**src/rtl/fb_pkg.sv**
```systemverilog
`default_nettype none
// ============================================================================
// Package  : fb_pkg
// Purpose  : Shared types and helpers for the framebuffer arbiter.
//            - fb_state_t : prefetch state (IDLE / RUN / DONE)
//            - PIX_W      : pixel width (RRRGGGBB)
//            - frame_size : visible pixels per frame, usable in localparams
// Revision : 1.0 - initial release
// ============================================================================
package fb_pkg;

    localparam int PIX_W = 8;

    typedef enum logic [1:0] {
        IDLE = 2'd0,
        RUN  = 2'd1,
        DONE = 2'd2
    } fb_state_t;

    function automatic int frame_size(input int h_active, input int v_active);
        return h_active * v_active;
    endfunction

endpackage
`default_nettype wire

```
**src/rtl/fb_arbiter_if.sv**
```systemverilog
`default_nettype none
// ============================================================================
// Interface : fb_arbiter_if
// Purpose   : Bundles the pixel stream, writer handshake and RAM port of the
//             framebuffer arbiter.
//             slave  modport : arbiter side
//             master modport : environment side (display, writer, RAM)
// Signals   : frame_start, pix_ready, pix_data, underflow,
//             wr_valid, wr_ready, wr_addr, wr_data,
//             mem_addr, mem_we, mem_wdata, mem_rdata
// Revision  : 1.0 - initial release
// ============================================================================
interface fb_arbiter_if
    import fb_pkg::*;
#(
    parameter int ADDR_W = 19
);
    // Display side
    logic              frame_start;
    logic              pix_ready;
    logic [PIX_W-1:0]  pix_data;
    logic              underflow;
    // Writer side
    logic              wr_valid;
    logic              wr_ready;
    logic [ADDR_W-1:0] wr_addr;
    logic [PIX_W-1:0]  wr_data;
    // RAM side
    logic [ADDR_W-1:0] mem_addr;
    logic              mem_we;
    logic [PIX_W-1:0]  mem_wdata;
    logic [PIX_W-1:0]  mem_rdata;

    modport slave (
        input  frame_start, pix_ready, wr_valid, wr_addr, wr_data, mem_rdata,
        output pix_data, underflow, wr_ready, mem_addr, mem_we, mem_wdata
    );

    modport master (
        output frame_start, pix_ready, wr_valid, wr_addr, wr_data, mem_rdata,
        input  pix_data, underflow, wr_ready, mem_addr, mem_we, mem_wdata
    );

endinterface
`default_nettype wire

```
**src/rtl/fb_fifo.sv**
```systemverilog
`default_nettype none
// ============================================================================
// Module   : fb_fifo
// Purpose  : Synchronous show-ahead FIFO; dout always presents the head entry.
//            clear empties the FIFO and wins over push/pop in the same cycle.
// Ports    : clk, rst (async, active-high)
//            push/din  - write one entry (ignored when full without a pop)
//            pop       - drop the head entry (ignored when empty)
//            clear     - synchronous flush
//            dout      - head entry (undefined content when empty)
//            count     - number of stored entries, empty - count == 0
// Revision : 1.0 - initial release
// ============================================================================
module fb_fifo #(
    parameter  int DEPTH = 16,
    parameter  int WIDTH = 8,
    localparam int CNT_W = $clog2(DEPTH) + 1
) (
    input  wire logic             clk,
    input  wire logic             rst,
    input  wire logic             push,
    input  wire logic             pop,
    input  wire logic             clear,
    input  wire logic [WIDTH-1:0] din,
    output logic      [WIDTH-1:0] dout,
    output logic      [CNT_W-1:0] count,
    output logic                  empty
);

    localparam int               PTR_W   = $clog2(DEPTH);
    localparam logic [CNT_W-1:0] c_depth = CNT_W'(DEPTH);

    logic [WIDTH-1:0] mem [DEPTH];

    logic [PTR_W-1:0] wr_ptr_q, wr_ptr_d;
    logic [PTR_W-1:0] rd_ptr_q, rd_ptr_d;
    logic [CNT_W-1:0] count_q, count_d;
    logic             w_do_push;
    logic             w_do_pop;

    always_comb begin
        w_do_pop  = pop && (count_q != '0);
        // A full FIFO can still accept a push when the head leaves this cycle.
        w_do_push = push && ((count_q != c_depth) || w_do_pop);

        wr_ptr_d = wr_ptr_q;
        rd_ptr_d = rd_ptr_q;
        count_d  = count_q;

        if (clear) begin
            wr_ptr_d = '0;
            rd_ptr_d = '0;
            count_d  = '0;
        end else begin
            if (w_do_push) begin
                wr_ptr_d = wr_ptr_q + PTR_W'(1);
            end
            if (w_do_pop) begin
                rd_ptr_d = rd_ptr_q + PTR_W'(1);
            end
            case ({w_do_push, w_do_pop})
                2'b10:   count_d = count_q + CNT_W'(1);
                2'b01:   count_d = count_q - CNT_W'(1);
                default: count_d = count_q;
            endcase
        end
    end

    always_ff @(posedge clk or posedge rst) begin
        if (rst) begin
            wr_ptr_q <= '0;
            rd_ptr_q <= '0;
            count_q  <= '0;
        end else begin
            wr_ptr_q <= wr_ptr_d;
            rd_ptr_q <= rd_ptr_d;
            count_q  <= count_d;
        end
    end

    // Storage needs no reset: nothing is read before it has been written.
    always_ff @(posedge clk) begin
        if (w_do_push && !clear) begin
            mem[wr_ptr_q] <= din;
        end
    end

    assign dout  = mem[rd_ptr_q];
    assign count = count_q;
    assign empty = (count_q == '0);

endmodule
`default_nettype wire

```
**src/rtl/fb_arbiter.sv**
```systemverilog
`default_nettype none
// ============================================================================
// Module   : fb_arbiter
// Purpose  : Shares one single-port pixel RAM between linear frame prefetch
//            (feeding a show-ahead FIFO for scanout) and a drawing-engine
//            writer. The writer gets every cycle the prefetch does not need,
//            plus a forced slot after STARVE_MAX refused cycles when the FIFO
//            has at least two pixels of margin.
// Ports    : clk, rst (async, active-high)
//            bus (fb_arbiter_if.slave) : pixel stream, writer handshake, RAM
//            underflow_count [15:0]    : only with FB_ARBITER_STATS_EN defined
// Config   : FB_ARBITER_STATS_EN - adds the saturating underflow counter
// Revision : 1.0 - initial release
// ============================================================================
module fb_arbiter
    import fb_pkg::*;
#(
    parameter int H_ACTIVE   = 640,
    parameter int V_ACTIVE   = 480,
    parameter int ADDR_W     = 19,
    parameter int FIFO_DEPTH = 16,
    parameter int STARVE_MAX = 8
) (
    input  wire logic   clk,
    input  wire logic   rst,
    fb_arbiter_if.slave bus
`ifdef FB_ARBITER_STATS_EN
    ,
    output logic [15:0] underflow_count
`endif
);

    localparam int CNT_W = $clog2(FIFO_DEPTH) + 1;
    localparam int SW    = (STARVE_MAX < 1) ? 1 : $clog2(STARVE_MAX + 1);

    localparam logic [CNT_W-1:0]  c_depth      = CNT_W'(FIFO_DEPTH);
    localparam logic [CNT_W-1:0]  c_min_margin = CNT_W'(2);
    localparam logic [SW-1:0]     c_starve_max = SW'(STARVE_MAX);
    localparam logic [ADDR_W-1:0] c_last_addr  = ADDR_W'(frame_size(H_ACTIVE, V_ACTIVE) - 1);

    // ------------------------------------------------------------------
    // Registered state
    // ------------------------------------------------------------------
    fb_state_t         state_q, state_d;
    logic [ADDR_W-1:0] fetch_addr_q, fetch_addr_d;
    logic              inflight_q, inflight_d;
    logic              underflow_q, underflow_d;
    logic [SW-1:0]     starve_q, starve_d;

    // ------------------------------------------------------------------
    // FIFO
    // ------------------------------------------------------------------
    logic [PIX_W-1:0] w_fifo_dout;
    logic [CNT_W-1:0] w_fifo_count;
    logic             w_fifo_empty;
    logic             w_fifo_push;
    logic             w_fifo_pop;

    // Read data of a fetch issued before frame_start belongs to the old frame.
    assign w_fifo_push = inflight_q && !bus.frame_start;
    assign w_fifo_pop  = bus.pix_ready && !w_fifo_empty;

    fb_fifo #(
        .DEPTH (FIFO_DEPTH),
        .WIDTH (PIX_W)
    ) u_fifo (
        .clk   (clk),
        .rst   (rst),
        .push  (w_fifo_push),
        .pop   (w_fifo_pop),
        .clear (bus.frame_start),
        .din   (bus.mem_rdata),
        .dout  (w_fifo_dout),
        .count (w_fifo_count),
        .empty (w_fifo_empty)
    );

    // ------------------------------------------------------------------
    // Port arbitration
    // ------------------------------------------------------------------
    logic [CNT_W-1:0] w_fill;
    logic             w_fetch_elig;
    logic             w_writer_turn;
    logic             w_fetch;
    logic             w_pix_starved;

    always_comb begin
        // Counting the in-flight read keeps the FIFO from ever overflowing.
        w_fill        = w_fifo_count + CNT_W'(inflight_q);
        w_fetch_elig  = (state_q == RUN) && (w_fill < c_depth);
        w_writer_turn = (starve_q == c_starve_max) && (w_fill >= c_min_margin);
        // No fetch during frame_start: the address restarts at 0 next cycle.
        w_fetch       = w_fetch_elig && !w_writer_turn && !bus.frame_start;
        w_pix_starved = bus.pix_ready && w_fifo_empty;
    end

    assign bus.wr_ready  = !w_fetch;
    assign bus.mem_we    = !w_fetch && bus.wr_valid;
    assign bus.mem_addr  = w_fetch ? fetch_addr_q : bus.wr_addr;
    assign bus.mem_wdata = bus.wr_data;
    assign bus.pix_data  = w_fifo_empty ? '0 : w_fifo_dout;
    assign bus.underflow = underflow_q;

    // ------------------------------------------------------------------
    // Next-state logic
    // ------------------------------------------------------------------
    always_comb begin
        state_d      = state_q;
        fetch_addr_d = fetch_addr_q;
        inflight_d   = w_fetch;
        underflow_d  = underflow_q;
        starve_d     = starve_q;

        if (bus.frame_start) begin
            state_d      = RUN;
            fetch_addr_d = '0;
            inflight_d   = 1'b0;
            underflow_d  = 1'b0;
        end else begin
            if (w_fetch) begin
                fetch_addr_d = fetch_addr_q + ADDR_W'(1);
                if (fetch_addr_q == c_last_addr) begin
                    state_d = DONE;
                end
            end
            if (w_pix_starved) begin
                underflow_d = 1'b1;
            end
        end

        if (bus.wr_valid) begin
            if (bus.wr_ready) begin
                starve_d = '0;
            end else if (starve_q != c_starve_max) begin
                starve_d = starve_q + SW'(1);
            end
        end
    end

    always_ff @(posedge clk or posedge rst) begin
        if (rst) begin
            state_q      <= IDLE;
            fetch_addr_q <= '0;
            inflight_q   <= 1'b0;
            underflow_q  <= 1'b0;
            starve_q     <= '0;
        end else begin
            state_q      <= state_d;
            fetch_addr_q <= fetch_addr_d;
            inflight_q   <= inflight_d;
            underflow_q  <= underflow_d;
            starve_q     <= starve_d;
        end
    end

`ifdef FB_ARBITER_STATS_EN
    // Lifetime counter: only rst clears it, frame_start does not.
    logic [15:0] uf_cnt_q, uf_cnt_d;

    always_comb begin
        uf_cnt_d = uf_cnt_q;
        if (w_pix_starved && (uf_cnt_q != 16'hFFFF)) begin
            uf_cnt_d = uf_cnt_q + 16'd1;
        end
    end

    always_ff @(posedge clk or posedge rst) begin
        if (rst) begin
            uf_cnt_q <= '0;
        end else begin
            uf_cnt_q <= uf_cnt_d;
        end
    end

    assign underflow_count = uf_cnt_q;
`endif

endmodule
`default_nettype wire
```
**src/flat_wrapper.sv**
```systemverilog
// flat-port wrapper written by rule: the top's interface ports become plain ports
module fb_arbiter_flat import fb_pkg::*;
#(
    parameter int H_ACTIVE   = 640,
    parameter int V_ACTIVE   = 480,
    parameter int ADDR_W     = 19,
    parameter int FIFO_DEPTH = 16,
    parameter int STARVE_MAX = 8
)
  (clk, rst, bus_frame_start, bus_pix_ready, bus_wr_valid, bus_wr_addr, bus_wr_data, bus_mem_rdata, bus_pix_data, bus_underflow, bus_wr_ready, bus_mem_addr, bus_mem_we, bus_mem_wdata);
  fb_arbiter_if #(.ADDR_W(ADDR_W)) bus_i ();
  input  wire logic clk;
  input  wire logic rst;
  input wire logic [$bits(bus_i.frame_start)-1:0] bus_frame_start;
  input wire logic [$bits(bus_i.pix_ready)-1:0] bus_pix_ready;
  input wire logic [$bits(bus_i.wr_valid)-1:0] bus_wr_valid;
  input wire logic [$bits(bus_i.wr_addr)-1:0] bus_wr_addr;
  input wire logic [$bits(bus_i.wr_data)-1:0] bus_wr_data;
  input wire logic [$bits(bus_i.mem_rdata)-1:0] bus_mem_rdata;
  output wire logic [$bits(bus_i.pix_data)-1:0] bus_pix_data;
  output wire logic [$bits(bus_i.underflow)-1:0] bus_underflow;
  output wire logic [$bits(bus_i.wr_ready)-1:0] bus_wr_ready;
  output wire logic [$bits(bus_i.mem_addr)-1:0] bus_mem_addr;
  output wire logic [$bits(bus_i.mem_we)-1:0] bus_mem_we;
  output wire logic [$bits(bus_i.mem_wdata)-1:0] bus_mem_wdata;
  assign bus_i.frame_start = bus_frame_start;
  assign bus_i.pix_ready = bus_pix_ready;
  assign bus_i.wr_valid = bus_wr_valid;
  assign bus_i.wr_addr = bus_wr_addr;
  assign bus_i.wr_data = bus_wr_data;
  assign bus_i.mem_rdata = bus_mem_rdata;
  assign bus_pix_data = bus_i.pix_data;
  assign bus_underflow = bus_i.underflow;
  assign bus_wr_ready = bus_i.wr_ready;
  assign bus_mem_addr = bus_i.mem_addr;
  assign bus_mem_we = bus_i.mem_we;
  assign bus_mem_wdata = bus_i.mem_wdata;
  fb_arbiter #(.H_ACTIVE(H_ACTIVE), .V_ACTIVE(V_ACTIVE), .ADDR_W(ADDR_W), .FIFO_DEPTH(FIFO_DEPTH), .STARVE_MAX(STARVE_MAX)) u_core (.clk(clk), .rst(rst), .bus(bus_i));
endmodule
```
**config.mk**
```make
export PLATFORM = ihp-sg13g2
export DESIGN_NAME = fb_arbiter_flat
export DESIGN_NICKNAME = d
export VERILOG_FILES = /design/src/rtl/fb_pkg.sv /design/src/rtl/fb_arbiter_if.sv /design/src/rtl/fb_fifo.sv /design/src/rtl/fb_arbiter.sv /design/src/flat_wrapper.sv
export SDC_FILE = /design/constraint.sdc
export NUM_CORES = 1
export LEC_CHECK = 0
export BUFFER_PORTS_ARGS = -buffer_cell sg13g2_buf_2
export CORE_MARGIN = 24
export CORE_UTILIZATION = 35
export DETAILED_ROUTE_END_ITERATION = 10
export SLEW_MARGIN = 40
export SYNTH_ARGS = -nofsm -noshare
export SYNTH_HDL_FRONTEND = slang
export SYNTH_HIERARCHICAL = 1
export SYNTH_SLANG_ARGS = --single-unit
```
**constraint.sdc**
```tcl
create_clock -name clk -period 1.9 [get_ports clk]
set_input_delay 0.285 -clock clk [delete_from_list [all_inputs] [get_ports clk]]
set_output_delay 0.285 -clock clk [all_outputs]
set_load 0.005 [all_outputs]
```
==> flow_results.org, run 1 <==
** Clocking
- The number of clock buffers added by TritonCTS is 49.
- The later pin in the worst-skew pair is clocked with a latency of 0.38 ns.
- Clock-pin slew reported for the worst setup and hold paths after clock tree synthesis :: 0.03 ns
- In this run the deepest clock path goes through 3 buffers.
- Hold Buf Count CTS :: 0
- In this run the number of H-tree levels came out at 5.
- TritonCTS built the clock tree.
- Clk sink count :: 168
- Cell at the root of the clock tree :: sg13g2_buf_8

** Hold path
- The min-delay analysis places its worst path in the category input port to flip-flop.

** Drt
- Wire length on Metal2 :: 14100 um
- Initial drt markers :: 186
- WL Metal3 :: 12600 um
- After detailed routing, the Metal4 layer carries 383 um of wire.
- Routed WL per cell :: 29.2 um
- Via total after detailed routing :: 5477
- WL final :: 27100 um
- Post-DR vias/cell :: 5.90
- Routed signal wires occupy layers up through Metal4.
- TritonRoute pass-1 iters :: 4
- Number of DRC violations after detailed routing :: 0
- The detail route stage leaves a number of antenna-violating nets equal to 0.

** Synthesis
- Among all flip-flop cells after synthesis, the most frequent one is sg13g2_dfrbpq_1.
- By area the synthesized netlist is led by sg13g2_dfrbpq_1 53%, sg13g2_mux2_1 17%, sg13g2_mux4_1 9.5%, sg13g2_buf_8 2.6%, sg13g2_o21ai_1 1.8%.
- Count of synthesis-stage warnings from yosys :: 5
- Synthesis inferred 168 register bits.
- Fraction of post-synthesis cell area in the top cell type by area :: 52.8%
- The synthesized design spends more area on one cell type than any other, namely sg13g2_dfrbpq_1.
- Commonest cells post-synth :: 168 x sg13g2_dfrbpq_1, 146 x sg13g2_mux2_1, 39 x sg13g2_mux4_1
- Count of mapped cells out of synthesis :: 672
- Cell variety after synth :: 37
- After synthesis the cells add up to 0.0156 mm2.
- Among all cell types in the netlist, the one instantiated most often is sg13g2_dfrbpq_1.
- Averaged over all synthesized cells, the footprint is 23.2 um2.
- Register area share after synthesis :: 52.8%

** Place
- After detailed placement, the total cell area comes to 0.0169 mm2.
- At the end of routability-driven placement, the weighted congestion stood at 0.482.
- Number of placed instances, taps included :: 867
- Detailed placement finished with a half-perimeter wire length of 19500 um.
- OpenSTA, run right after detailed placement, puts the worst setup slack at 0.170 ns.
- # port buffers :: 61

** Timing
- After routing, the total negative slack on setup checks comes to 0 ns.
- Share of the clock period used by the worst path :: 98.5%
- Max Clk Rate :: 534 MHz
- Transition time at the pin with the least slew margin :: 0.438 ns
- Hold is met by 0.114 ns.
- Subtracting the final worst setup slack from the clock period gives 1.87 ns.
- The final number of hold-violating endpoints is 0.
- RSZ-0062 raised after global routing :: true
- For the final database, setup skew stands at 0.00770 ns.
- The max-fanout violation count was 1.
- Number of setup violations in the final report :: 0
- In this run the tightest slew margin relative to its limit is 82.5%.
- The worst path meets setup with 0.0277 ns of slack.
- Max-slew violation count :: 0

** GRT
- The first global-routing pass estimated 40700 um of wire.
- Vias in the first global route :: 5928
- Maximum number of pins on one net before global-route repair :: 17
- Overflow left after global routing :: 0
- The number of antenna violations at the first check in global routing was 0.
- Global routing used 5.38% of the available tracks.

** Worst setup path
- The worst setup path is launched from a flip-flop.
- The cell family contributing the most delay on the critical path is simple AND/OR/NAND/NOR gates.
- Top fanout value on the critical path :: 8
- Crit-path slowest cell :: sg13g2_or4_1
- At the worst endpoint, the arrival time is 1.59 ns.
- STA puts the critical path data required time at 1.62 ns.
- STA classifies the critical path endpoint as a primary output.
- Worst setup path class :: flip-flop to primary output
- Crit-path max cell delay :: 0.21 ns
- Walking the worst path, the cells encountered are and2_1 > or4_1 > a221oi_1 > or2_1 > inv_4 > buf_8 > mux2_1 > buf_2.
- The number of buffers and inverters on the critical path is 3.

** Power and ir drop
- Cell Pwr Density :: 513 mW/mm2
- Across the VDD grid, the largest voltage drop is 8.89 mV.
- Leakage :: 1690 nW

** Layout
- Compared with the post-synthesis result, the final layout area differs by 19.6%.
- For this run, the post-layout net count is 963.
- The number of antenna diodes in the final layout is 0.
- Area of all placed cells without fillers :: 0.0186 mm2
- Final cell count without fillers :: 929
- The filler cells instantiated in the layout total 2556.
- Of the cells placed in the final design, the portion with a size suffix greater than 1 is 16.8%.

** Die
- The die covers 0.0671 mm2.
- IO Pins :: 78
- In this run the vertical extent of the chip is 259 um.
- N_taps :: 0
- For this configuration, the core starts out at a cell density of 35.6%.
- Horizontal extent of the die :: 259 um
- Number of placement rows :: 55
- The floorplan step defined a core boundary enclosing 0.0438 mm2.

** Status
- The flow ran to the end, but the final reports show violations.
- The checks that failed: max-fanout violations.

** Job
- Max Cap Viol :: 0
==> layout by cell type (no fill, tap or decap), drive strengths merged <==
cell type  count
buf          194
dfrbpq       168
mux2         146
tiehi        128
mux4          39
nand2         32
o21ai         31
inv           31
nor2          30
nor2b         22
a21oi         17
nand3         10
nor3          10
nor4           9
xnor2          8
nand2b         7
and2           6
or4            6
nand4          6
or3            6
xor2           6
a21o           5
or2            4
and3           3
and4           2
a221oi         1
nand3b         1
a22oi          1
==> worst paths after layout <==
check,startpoint,slack [ns],to,cells after the start
max in group asynchronous,rst,1.18,u_core/bus.underflow$_DFFE_PP0P_,4
max reg2reg,u_core/u_fifo/count[0]$_DFFE_PP0P_,0.14,u_core/u_fifo/mem[6][6]$_DFFE_PP_,11
min reg2reg,u_core/bus.underflow$_DFFE_PP0P_,0.31,u_core/bus.underflow$_DFFE_PP0P_,2
min,bus_mem_rdata[1],0.11,u_core/u_fifo/mem[0][1]$_DFFE_PP_,2
max,u_core/u_fifo/count[0]$_DFFE_PP0P_,0.03,bus_mem_addr[16],8
min in group asynchronous,rst,0.23,u_core/fetch_addr_q[13]$_DFFE_PP0P_,2
==> final cells by class <==
| class | instances | area, um2 | share of cell area [%] |
|---|---|---|---|
| Sequential cell | 168 | 8240 | 44.2 |
| Multi-Input combinational cell | 408 | 6330 | 34.0 |
| Clock buffer | 49 | 1500 | 8.07 |
| Timing Repair Buffer | 145 | 1460 | 7.83 |
| Tie cell | 128 | 929 | 4.98 |
| Inverter | 23 | 131 | 0.701 |
| Clock inverter | 8 | 43.5 | 0.234 |
==> worst register-to-register path, delay by kind of cell (launching register included) <==
family / cells / stage delay [ns]
AND/OR/NAND/NOR: 6 / 0.73
AO/OA/AOI/OAI: 1 / 0.27
buffers and inverters: 3 / 0.28
multiplexers: 1 / 0.15
flip-flops: 1 / 0.18
==> layer usage <==
layer   global-route usage (%)  up-vias
Metal1                       -     2938
Metal2                    12.6     2473
Metal3                    9.18       66
Metal4                   0.124        0
Metal5                       0        -
==> state kept, by name (all words and copies together), names as in the netlist <==
register	flops
u_core/bus.underflow	1
u_core/fetch_addr_q	19
u_core/inflight_q	1
u_core/starve_q	4
u_core/state_q	2
u_core/u_fifo/count	5
u_core/u_fifo/mem	128
u_core/u_fifo/rd_ptr_q	4
u_core/u_fifo/wr_ptr_q	4
==> per-stage QoR <==
stage	util, %	power [mW]
global route	42.5	9.86
finish	42.5	9.57
detailed placement	38.5	5.89
global placement	38.5	5.88
floorplan	-	5.68
CTS	42.1	9.57
==> report_power, final <==
part / switching, mW / internal (mW)
Sequential: 0.0697 / 5.01
Clock: 1.17 / 2.51
Combinational: 0.369 / 0.441
==> logic make-up after synthesis <==
family                 share of synthesized area (%)
AND/OR/NAND/NOR                                 9.22
flip-flops                                      52.8
AO/OA/AOI/OAI                                   3.36
other                                         0.0466
multiplexers                                    26.5
buffers and inverters                           6.72
XOR/XNOR                                        1.30
==> what timing repair did <==
item,4_1_cts,5_1_grt
gates resized for setup,11,27
setup buffers,0,5
cloned,0,0
pin swaps,2,4
endpoints found under the setup margin,27,50
endpoints found under the hold margin,0,0
No activity file was read; power rests on OpenSTA's default activity.
==> run 2, diff against run 1 <==
- BUFFER_PORTS_ARGS: -buffer_cell sg13g2_buf_2 -> -buffer_cell sg13g2_buf_4
==> run 2 against run 1 <==
The run still ends with max-fanout violations unresolved. First-iteration DRC count is 2.7% higher. Power is 0.84% higher. Cell count is 0.32% higher. Combinational power is 9.3% higher. Worst hold slack worse by 0.0016 ns. Via count is 0.16% higher. Largest power group unchanged.
==> flow_results.org, run 2 (synthesis results as in run 1) <==
** Worst setup path
- Crit-path slowest cell :: sg13g2_dfrbpq_2
- Reg-to-Reg End :: u_core/u_fifo/mem[15][3]$_DFFE_PP_
- CP most frequent cell :: sg13g2_buf_8
- In this run the worst path has a maximum fanout of 8.
- Type of destination of the critical path :: primary output
- The critical path goes through buf_8 > and2_1 > or4_1 > a221oi_1 > or2_1 > inv_4 > buf_8 > mux2_1 > buf_8.
- Family of cells with the greatest summed delay on the critical path :: simple AND/OR/NAND/NOR gates
- The worst register-to-register path begins at u_core/u_fifo/count[4]$_DFFE_PP0P_.
- The critical path contains buffers and inverters numbering 4 combined.
- Tracing the worst setup path back leads to its startpoint at u_core/u_fifo/count[0]$_DFFE_PP0P_.
- At the worst endpoint, the required time is 1.62 ns.
- STA puts the critical path data arrival time at 1.56 ns.
- Worst Reg2Reg Path Length in Cells :: 10
- By startpoint and endpoint, the worst setup path is classified as flip-flop to primary output.
- In this design, the stage delay of the slowest critical-path cell is 0.19 ns.
- Setup slack of the most critical reg-to-reg path :: 0.19 ns
- Element type at the critical path start :: flip-flop

** Status
- Result of the run :: complete, but fails checks
- Violations in the final reports :: max-fanout violations

** Timing
- Max Clk Rate :: 543 MHz
- The final critical path takes up 96.8% of the cycle.
- Between clock sinks in the finished design, the worst skew comes to 0.00850 ns.
- Final hold violation count :: 0
- Max-Slew Margin vs Limit :: 82.6%
- The max-fanout violation count is 1.
- The number of slew-limit violations in the final report is 0.
- The clock period could shrink to 1.84 ns.
- Setup violations remaining at the end of the flow were counted as 0.
- Transition time at the pin with the least slew margin :: 0.437 ns
- RSZ-0062 raised after global routing :: true

** GRT
- Entering global routing, the biggest net connects 17 pins.
- The number of antenna violations at the first check in global routing was 0.
- Global-route wire length before repair :: 42000 um
- Tot GR Track Use :: 5.54%
- Vias in the first global route :: 5940
- Overflow left after global routing :: 0

** Layout
- Max reg flops :: 128
- Footprint of the flip-flops and latches :: 0.00824 mm2
- Area of all placed cells without fillers :: 0.0190 mm2
- The number of antenna diodes in the final layout is 0.
- Nets@finish :: 966
- Filler Cells Inserted :: 2505
- Relative to the synthesized area, the layout overhead comes to 22.0%.
- The count of cells in the finished layout, fillers not included, comes to 932.
- In the final layout, the share of cells above drive strength 1 is 17.2%.
- Biggest register :: u_core/u_fifo/mem
- Most frequent cells in the layout :: 165 x sg13g2_dfrbpq_1, 146 x sg13g2_mux2_1, 128 x sg13g2_tiehi
- The multi-input combinational cells in the finished layout cover a total of 0.00631 mm2.
- Leaving out fill and tap cells, the most frequent cell in the layout is sg13g2_dfrbpq_1.

** Clocking
- Number of clock buffers inserted by TritonCTS :: 49
- The clock passes through at most 3 buffers.
- Hold repair after CTS inserted 0 buffers.
- In this run the clock root is driven by a sg13g2_buf_8.
- The later pin in the worst-skew pair is clocked with a latency of 0.37 ns.
- Clk sink count :: 168
- TritonCTS built the clock tree.
- Clock-pin slew reported for the worst setup and hold paths after clock tree synthesis :: 0.03 ns
- The H-tree was split into 5 levels.

** Drt
- Wire segments on Metal4 add up to 554 um in the final route.
- Summed over all layers, the routed wires come to 27300 um.
- The routed design uses 12900 um of Metal3 wire.
- Dividing the detail-routed wire length by the instance count gives 29.3 um.
- The detail route stage leaves a number of antenna-violating nets equal to 0.
- Dividing the detail-routed via count by the number of cells gives 5.89.
- For this run, design rule violations remaining after detail routing come to 0.
- Wire length on Metal2 :: 13900 um
- The first detailed-routing pass took 4 iterations.
- The detailed router finished its first iteration with 191 violations.
- Via total after detailed routing :: 5486

** Die
- Floorplan Core Area :: 0.0438 mm2
- The floorplan step defined a die boundary enclosing 0.0671 mm2.
- Starting utilization of the core area :: 35.6%
- The die is 259 um tall.
- Number of placement rows :: 55
- From left edge to right edge, the die measures 259 um.
- IO Pins :: 78
- N_taps :: 0

** Power and ir drop
- Summed over all cells, the static leakage comes to 1690 nW.
- Cell Pwr Density :: 507 mW/mm2
- IR analysis of the VDD net gives a maximum drop of 7.63 mV.

** Hold path
- The worst hold path begins at bus_mem_rdata[3].
- The path with the worst hold slack has its endpoint at u_core/u_fifo/mem[4][3]$_DFFE_PP_.
- Worst hold-check path type :: input port to flip-flop
- Counting instances, the worst hold path has a depth of 2.

** Place
- Placed cell areas :: 0.0172 mm2
- The count of buffers added on input and output ports is 61.
- Including well taps, the total number of placed cells is 866.
- After legalization and detailed placement, the total HPWL measured 20100 um.
- Final weighted congestion of routability-driven global placement :: 0.484

** Job
- Max Cap Viol :: 0
==> run 2: cell count changes in the layout (fill, tap and decap cells not counted), moves of 2 or more <==
cell / change
sg13g2_buf_1: -7
sg13g2_buf_2: -52
sg13g2_buf_4: +58
sg13g2_buf_8: +5
sg13g2_dfrbpq_1: +4
sg13g2_dfrbpq_2: -4
sg13g2_nand2_1: +2
sg13g2_nand2_2: -2
==> run 2: report_power, final <==
group | internal [mW] | switching (mW)
clock network | 2.51 | 1.18
registers | 5.01 | 0.0682
logic | 0.505 | 0.380
total | 8.02 | 1.62
==> run 2: worst max-delay path by stage <==
| stage | endpoint | slack (ns) | cells past startpoint |
|---|---|---|---|
| 2_1_floorplan | u_core/u_fifo/mem[12][0]$_DFFE_PP_ | 0.06 | 13 |
| 3_3_place_gp | u_core/u_fifo/mem[15][5]$_DFFE_PP_ | 0.10 | 10 |
| 3_5_place_dp | u_core/u_fifo/mem[15][5]$_DFFE_PP_ | 0.1 | 10 |
| 4_1_cts | bus_mem_addr[10] | 0.0008 | 9 |
| 5_1_grt | bus_mem_addr[9] | -0.05 | 9 |
| 6_report | bus_mem_addr[14] | 0.06 | 9 |
==> run 2: metal layers <==
metal   track usage [%]  share of wire (%)
Metal2             13.0                 51
Metal4          0.00653                2.0
Metal3             9.49                 47
Metal5                0                  0
==> run 2: layout make-up <==
class / instances / area share [%]
Clock buffer: 49 / 7.91
Clock inverter: 8 / 0.229
Inverter: 23 / 0.687
Multi-Input combinational cell: 408 / 33.2
Sequential cell: 168 / 43.3
Tie cell: 128 / 4.89
Timing Repair Buffer: 148 / 9.74
==> run 2: repair_timing <==
item | 4_1_cts | 5_1_grt
endpoints found under the setup margin | 25 | 44
resized for setup | 15 | 25
pin swaps | 2 | 2
gates cloned | 0 | 0
setup buffers | 2 | 7
==> run 2: worst register-to-register path, stage delays in order, from the launching register on <==
cell             delay (ns)
sg13g2_dfrbpq_1        0.26
sg13g2_inv_1           0.07
sg13g2_nand2_1         0.05
sg13g2_inv_1           0.04
sg13g2_nor2b_1         0.08
sg13g2_nand2b_1        0.12
sg13g2_or2_2           0.12
sg13g2_nand4_1         0.23
sg13g2_nor2_1          0.18
sg13g2_buf_2           0.23
sg13g2_mux2_1          0.20
==> run 2: per-stage QoR <==
| step | setup TNS (ns) | power [mW] | hold WS [ns] | utilization [%] | setup WS (ns) |
|---|---|---|---|---|---|
| detailed placement | 0 | 5.94 | 0.299 | 39.2 | 0.0954 |
| floorplan | 0 | 5.68 | 0.269 | - | 0.0551 |
| CTS | 0 | 9.64 | 0.0743 | 42.9 | 0.000826 |
| global placement | 0 | 5.94 | 0.299 | 39.2 | 0.105 |
| finish | 0 | 9.65 | 0.112 | 43.4 | 0.0599 |
| global route | -0.584 | 9.95 | 0.0655 | 43.4 | -0.0509 |
==> run 3, diff against run 2 <==
--- a/config.mk
+++ b/config.mk
@@ -10,2 +10,3 @@
 export CORE_UTILIZATION = 35
+export CTS_CLUSTER_DIAMETER = 80
 export DETAILED_ROUTE_END_ITERATION = 10
@@ -16 +17,2 @@
 export SYNTH_SLANG_ARGS = --single-unit
+export TNS_END_PERCENT = 30
==> constraint.sdc (replaced) <==
create_clock -name clk -period 1.9 [get_ports clk]
set_input_delay 0 -clock clk [delete_from_list [all_inputs] [get_ports clk]]
set_output_delay 0 -clock clk [all_outputs]
set_load 0.005 [all_outputs]
==> run 3 against run 2 <==
The flow still finishes with violations (max-fanout violations). Clock power about the same. Power shrank 0.34%. Register-to-register slack hardly changed. Fmax up 5.6%. Wire length increased by 1.7%. Count of clock-buffer cells in the layout is the same. Utilization is 0.058 points higher. Sequential share of layout area decreased by 0.077 points. Via count is 0.82% higher. Worst hold slack lost 0.11 ns.
==> flow_results.org, run 3 (synthesis results as in run 1) <==
** Power and ir drop
- Part of the total power dissipated in combinational logic :: 8.9%
- Maximum resistive drop on vdd :: 5.83 mV
- Post-layout power :: 9.61 mW
- Net switching power figure :: 1.60 mW
- Registers are responsible for 52.9% of the overall power.
- Net switching is 16.7% of the power.
- Per report_power, the clock group accounts for 38.2% of the total.
- In this run the power density over the cells is 505 mW/mm2.
- Leakage :: 1680 nW
- The internal power of the cells totals 8.01 mW.

** Die
- Number of placement rows :: 55
- N_taps :: 0
- Pin placement for this block handled 78 I/O pins.
- For this configuration, the core starts out at a cell density of 35.6%.
- Die outline area :: 0.0671 mm2
- Horizontal extent of the die :: 259 um
- Die boundary height :: 259 um
- Floorplan Core Area :: 0.0438 mm2

** Place
- # port buffers :: 61
- Placed cell areas :: 0.0172 mm2
- Final weighted congestion of routability-driven global placement :: 0.482
- Post-detail-place hpwl :: 20100 um

** Timing
- Max Clk Rate :: 574 MHz
- Setup repair after global routing left no endpoint under its margin.
- Setup violations remaining at the end of the flow were counted as 0.
- Setup total negative slack :: 0 ns
- The max-fanout violation count is 1.
- The final number of hold-violating endpoints is 0.
- Between clock sinks in the finished design, the worst skew comes to 0.00794 ns.
- The number of slew-limit violations in the final report is 0.
- Share of the clock period used by the worst path :: 91.7%
- The worst path needs 1.74 ns of the cycle, external delays included.
- Transition time at the pin with the least slew margin :: 0.594 ns
- Measured against its own limit, the worst slew margin works out to 76.3%.

** Layout
- Nets@finish :: 971
- From synthesis to final layout, the design area changed by 22.1%.
- Ratio of cells with drive above 1 in the final layout :: 15.9%
- In the layout the commonest cells are 167 x sg13g2_dfrbpq_1, 146 x sg13g2_mux2_1, 128 x sg13g2_tiehi.
- Across the whole layout, storage elements account for 0.00823 mm2.
- With fillers left out, the area of the finished cells amounts to 0.0190 mm2.
- Max reg flops :: 128
- The multi-input combinational cells in the finished layout cover a total of 0.00631 mm2.
- Biggest register :: u_core/u_fifo/mem
- Most frequent standard cell in the layout excluding fill and tap cells :: sg13g2_dfrbpq_1
- The layout has 2520 filler cells.
- Antenna diode count :: 0

** GRT
- For this run, global-route usage on Metal3 was measured as 9.31%.
- Global-route wire length before repair :: 42500 um
- Global routing used 13.5% of the available Metal2 tracks.
- The via count of the first global-routing pass is 5966.
- The number of antenna violations at the first check in global routing was 0.
- Overflow left after global routing :: 0
- GR Util Metal4 :: 0.00653%
- The layer flagged by global routing as most heavily used is Metal2.
- For this run, the total global-route usage over all layers was measured as 5.60%.
- Maximum number of pins on one net before global-route repair :: 17

** Drt
- Post-DR vias/cell :: 5.90
- After detailed routing, the Metal4 layer carries 333 um of wire.
- Initial drt markers :: 214
- Wire length on Metal2 :: 14800 um
- WL Metal3 :: 12700 um
- After detailed routing, the number of remaining DRC violations is 0.
- The count of nets left with antenna violations once routing finished came out at 0.
- The final layout contains routed wiring with a total length of 27800 um.
- The first TritonRoute pass finished after 5 iterations.
- The routed layout has 5531 vias.
- After detailed routing, the average wire length per cell comes to 29.7 um.

** Hold path
- Min-Delay Path Depth :: 0
- Worst hold-check path type :: input port to primary output

** Clocking
- Clock-pin slew reported for the worst setup and hold paths after clock tree synthesis :: 0.03 ns
- Insertion delay of the later-clocked pin in the worst-skew pair :: 0.37 ns
- TritonCTS built the clock tree.
- No sink is reached through more buffers than the 3 on the longest clock path.
- Clk sink count :: 168
- The cell sitting at the root of the clock tree is a sg13g2_buf_8.
- CTS built an H-tree with a depth of 5.
- Number of clock buffers inserted by TritonCTS :: 49

** Worst setup path
- Counting stages on the worst path, the most repeated cell is sg13g2_buf_4.
- The largest single stage delay on the critical path is 0.21 ns.
- In this run the worst path has a maximum fanout of 8.
- At the worst endpoint, the arrival time is 1.74 ns.
- Worst setup path class :: flip-flop to primary output
- On the critical path, the stage with the largest delay is an instance of sg13g2_or4_1.
- STA classifies the critical path startpoint as a flip-flop.
- Critical Path RT :: 1.90 ns
- Ordered list of cells on the worst path :: buf_4 > or4_1 > a221oi_1 > or2_1 > inv_4 > buf_4 > buf_2 > buf_4 > mux2_1 > buf_4
- Worst Reg2Reg Path Length in Cells :: 9
- STA classifies the critical path endpoint as a primary output.

** Job
- Across the run, the number of max-cap violations was 0.

** Status
- Violations in the final reports :: max-fanout violations
- The run finished, with violations left.
==> run 3: cell count changes in the layout (fill, tap and decap cells not counted), sizes merged <==
cell and change:
buf -8, dlygate4sd3 +13
==> run 3: metrics by stage <==
stage          util (%)  hold WS, ns  std cells  setup WS (ns)
2_1_floorplan         -       0.0535        799         0.0551
3_3_place_gp       39.3    0.0000202        865          0.176
3_5_place_dp       39.3    0.0000202        865          0.142
4_1_cts            43.3    0.0000202        936        0.00970
5_1_grt            43.4    0.0000661        937        0.00702
6_report           43.4   0.00000367        937          0.157
==> run 3: worst max-delay path, delay by kind of cell (launching register included) <==
| family | cells | cell delay [ns] |
|---|---|---|
| and+or+nand+nor | 2 | 0.37 |
| buffers and inverters | 6 | 0.49 |
| muxes | 1 | 0.14 |
| AOI/OAI and AO/OA | 1 | 0.20 |
| DFF | 1 | 0.18 |
==> run 3: path summary, 6_finish.rpt <==
check                                                    from                                  end  slack, ns
setup / recovery           u_core/u_fifo/count[2]$_DFFE_PP0P_                      bus_mem_addr[4]       0.16
min in group asynchronous                                 rst   u_core/fetch_addr_q[9]$_DFFE_PP0P_       0.41
hold reg to reg             u_core/u_fifo/mem[1][6]$_DFFE_PP_    u_core/u_fifo/mem[1][6]$_DFFE_PP_       0.31
hold / removal                                 bus_wr_data[6]                     bus_mem_wdata[6]   0.000004
setup reg to reg           u_core/u_fifo/count[0]$_DFFE_PP0P_   u_core/u_fifo/mem[11][3]$_DFFE_PP_       0.18
max in group asynchronous                                 rst  u_core/fetch_addr_q[18]$_DFFE_PP0P_       1.17
==> run 3: layout make-up <==
cell class | count | share of cell area, %
clock buffer | 49 | 7.90
clock inverter | 8 | 0.229
inverter | 23 | 0.686
multi-input combinational | 408 | 33.2
sequential | 168 | 43.3
tie | 128 | 4.88
timing repair buffer | 153 | 9.89
==> run 3: power by group through the flow <==
| stage | Combinational, mW | Clock (mW) | Sequential, mW |
|---|---|---|---|
| after floorplan | 0.590 | 0 | 5.09 |
| after global placement | 0.833 | 0 | 5.12 |
| after detailed placement | 0.834 | 0 | 5.12 |
| after CTS | 0.865 | 3.71 | 5.08 |
| after global routing | 0.948 | 3.87 | 5.10 |
| final | 0.858 | 3.67 | 5.09 |
==> run 3: routing by layer <==
| layer | share of wire (%) | vias up |
|---|---|---|
| Metal2 | 53 | 2513 |
| Metal5 | 0 | - |
| Metal3 | 46 | 58 |
| Metal4 | 1.2 | 0 |
| Metal1 | - | 2960 |
==> run 3: what timing repair did <==
item,4_1_cts,5_1_grt
hold endpoints to repair,92,0
endpoints found under the setup margin,13,19
pin swaps,2,2
setup buffers,1,1
hold buffers,13,0
gates resized for setup,0,14
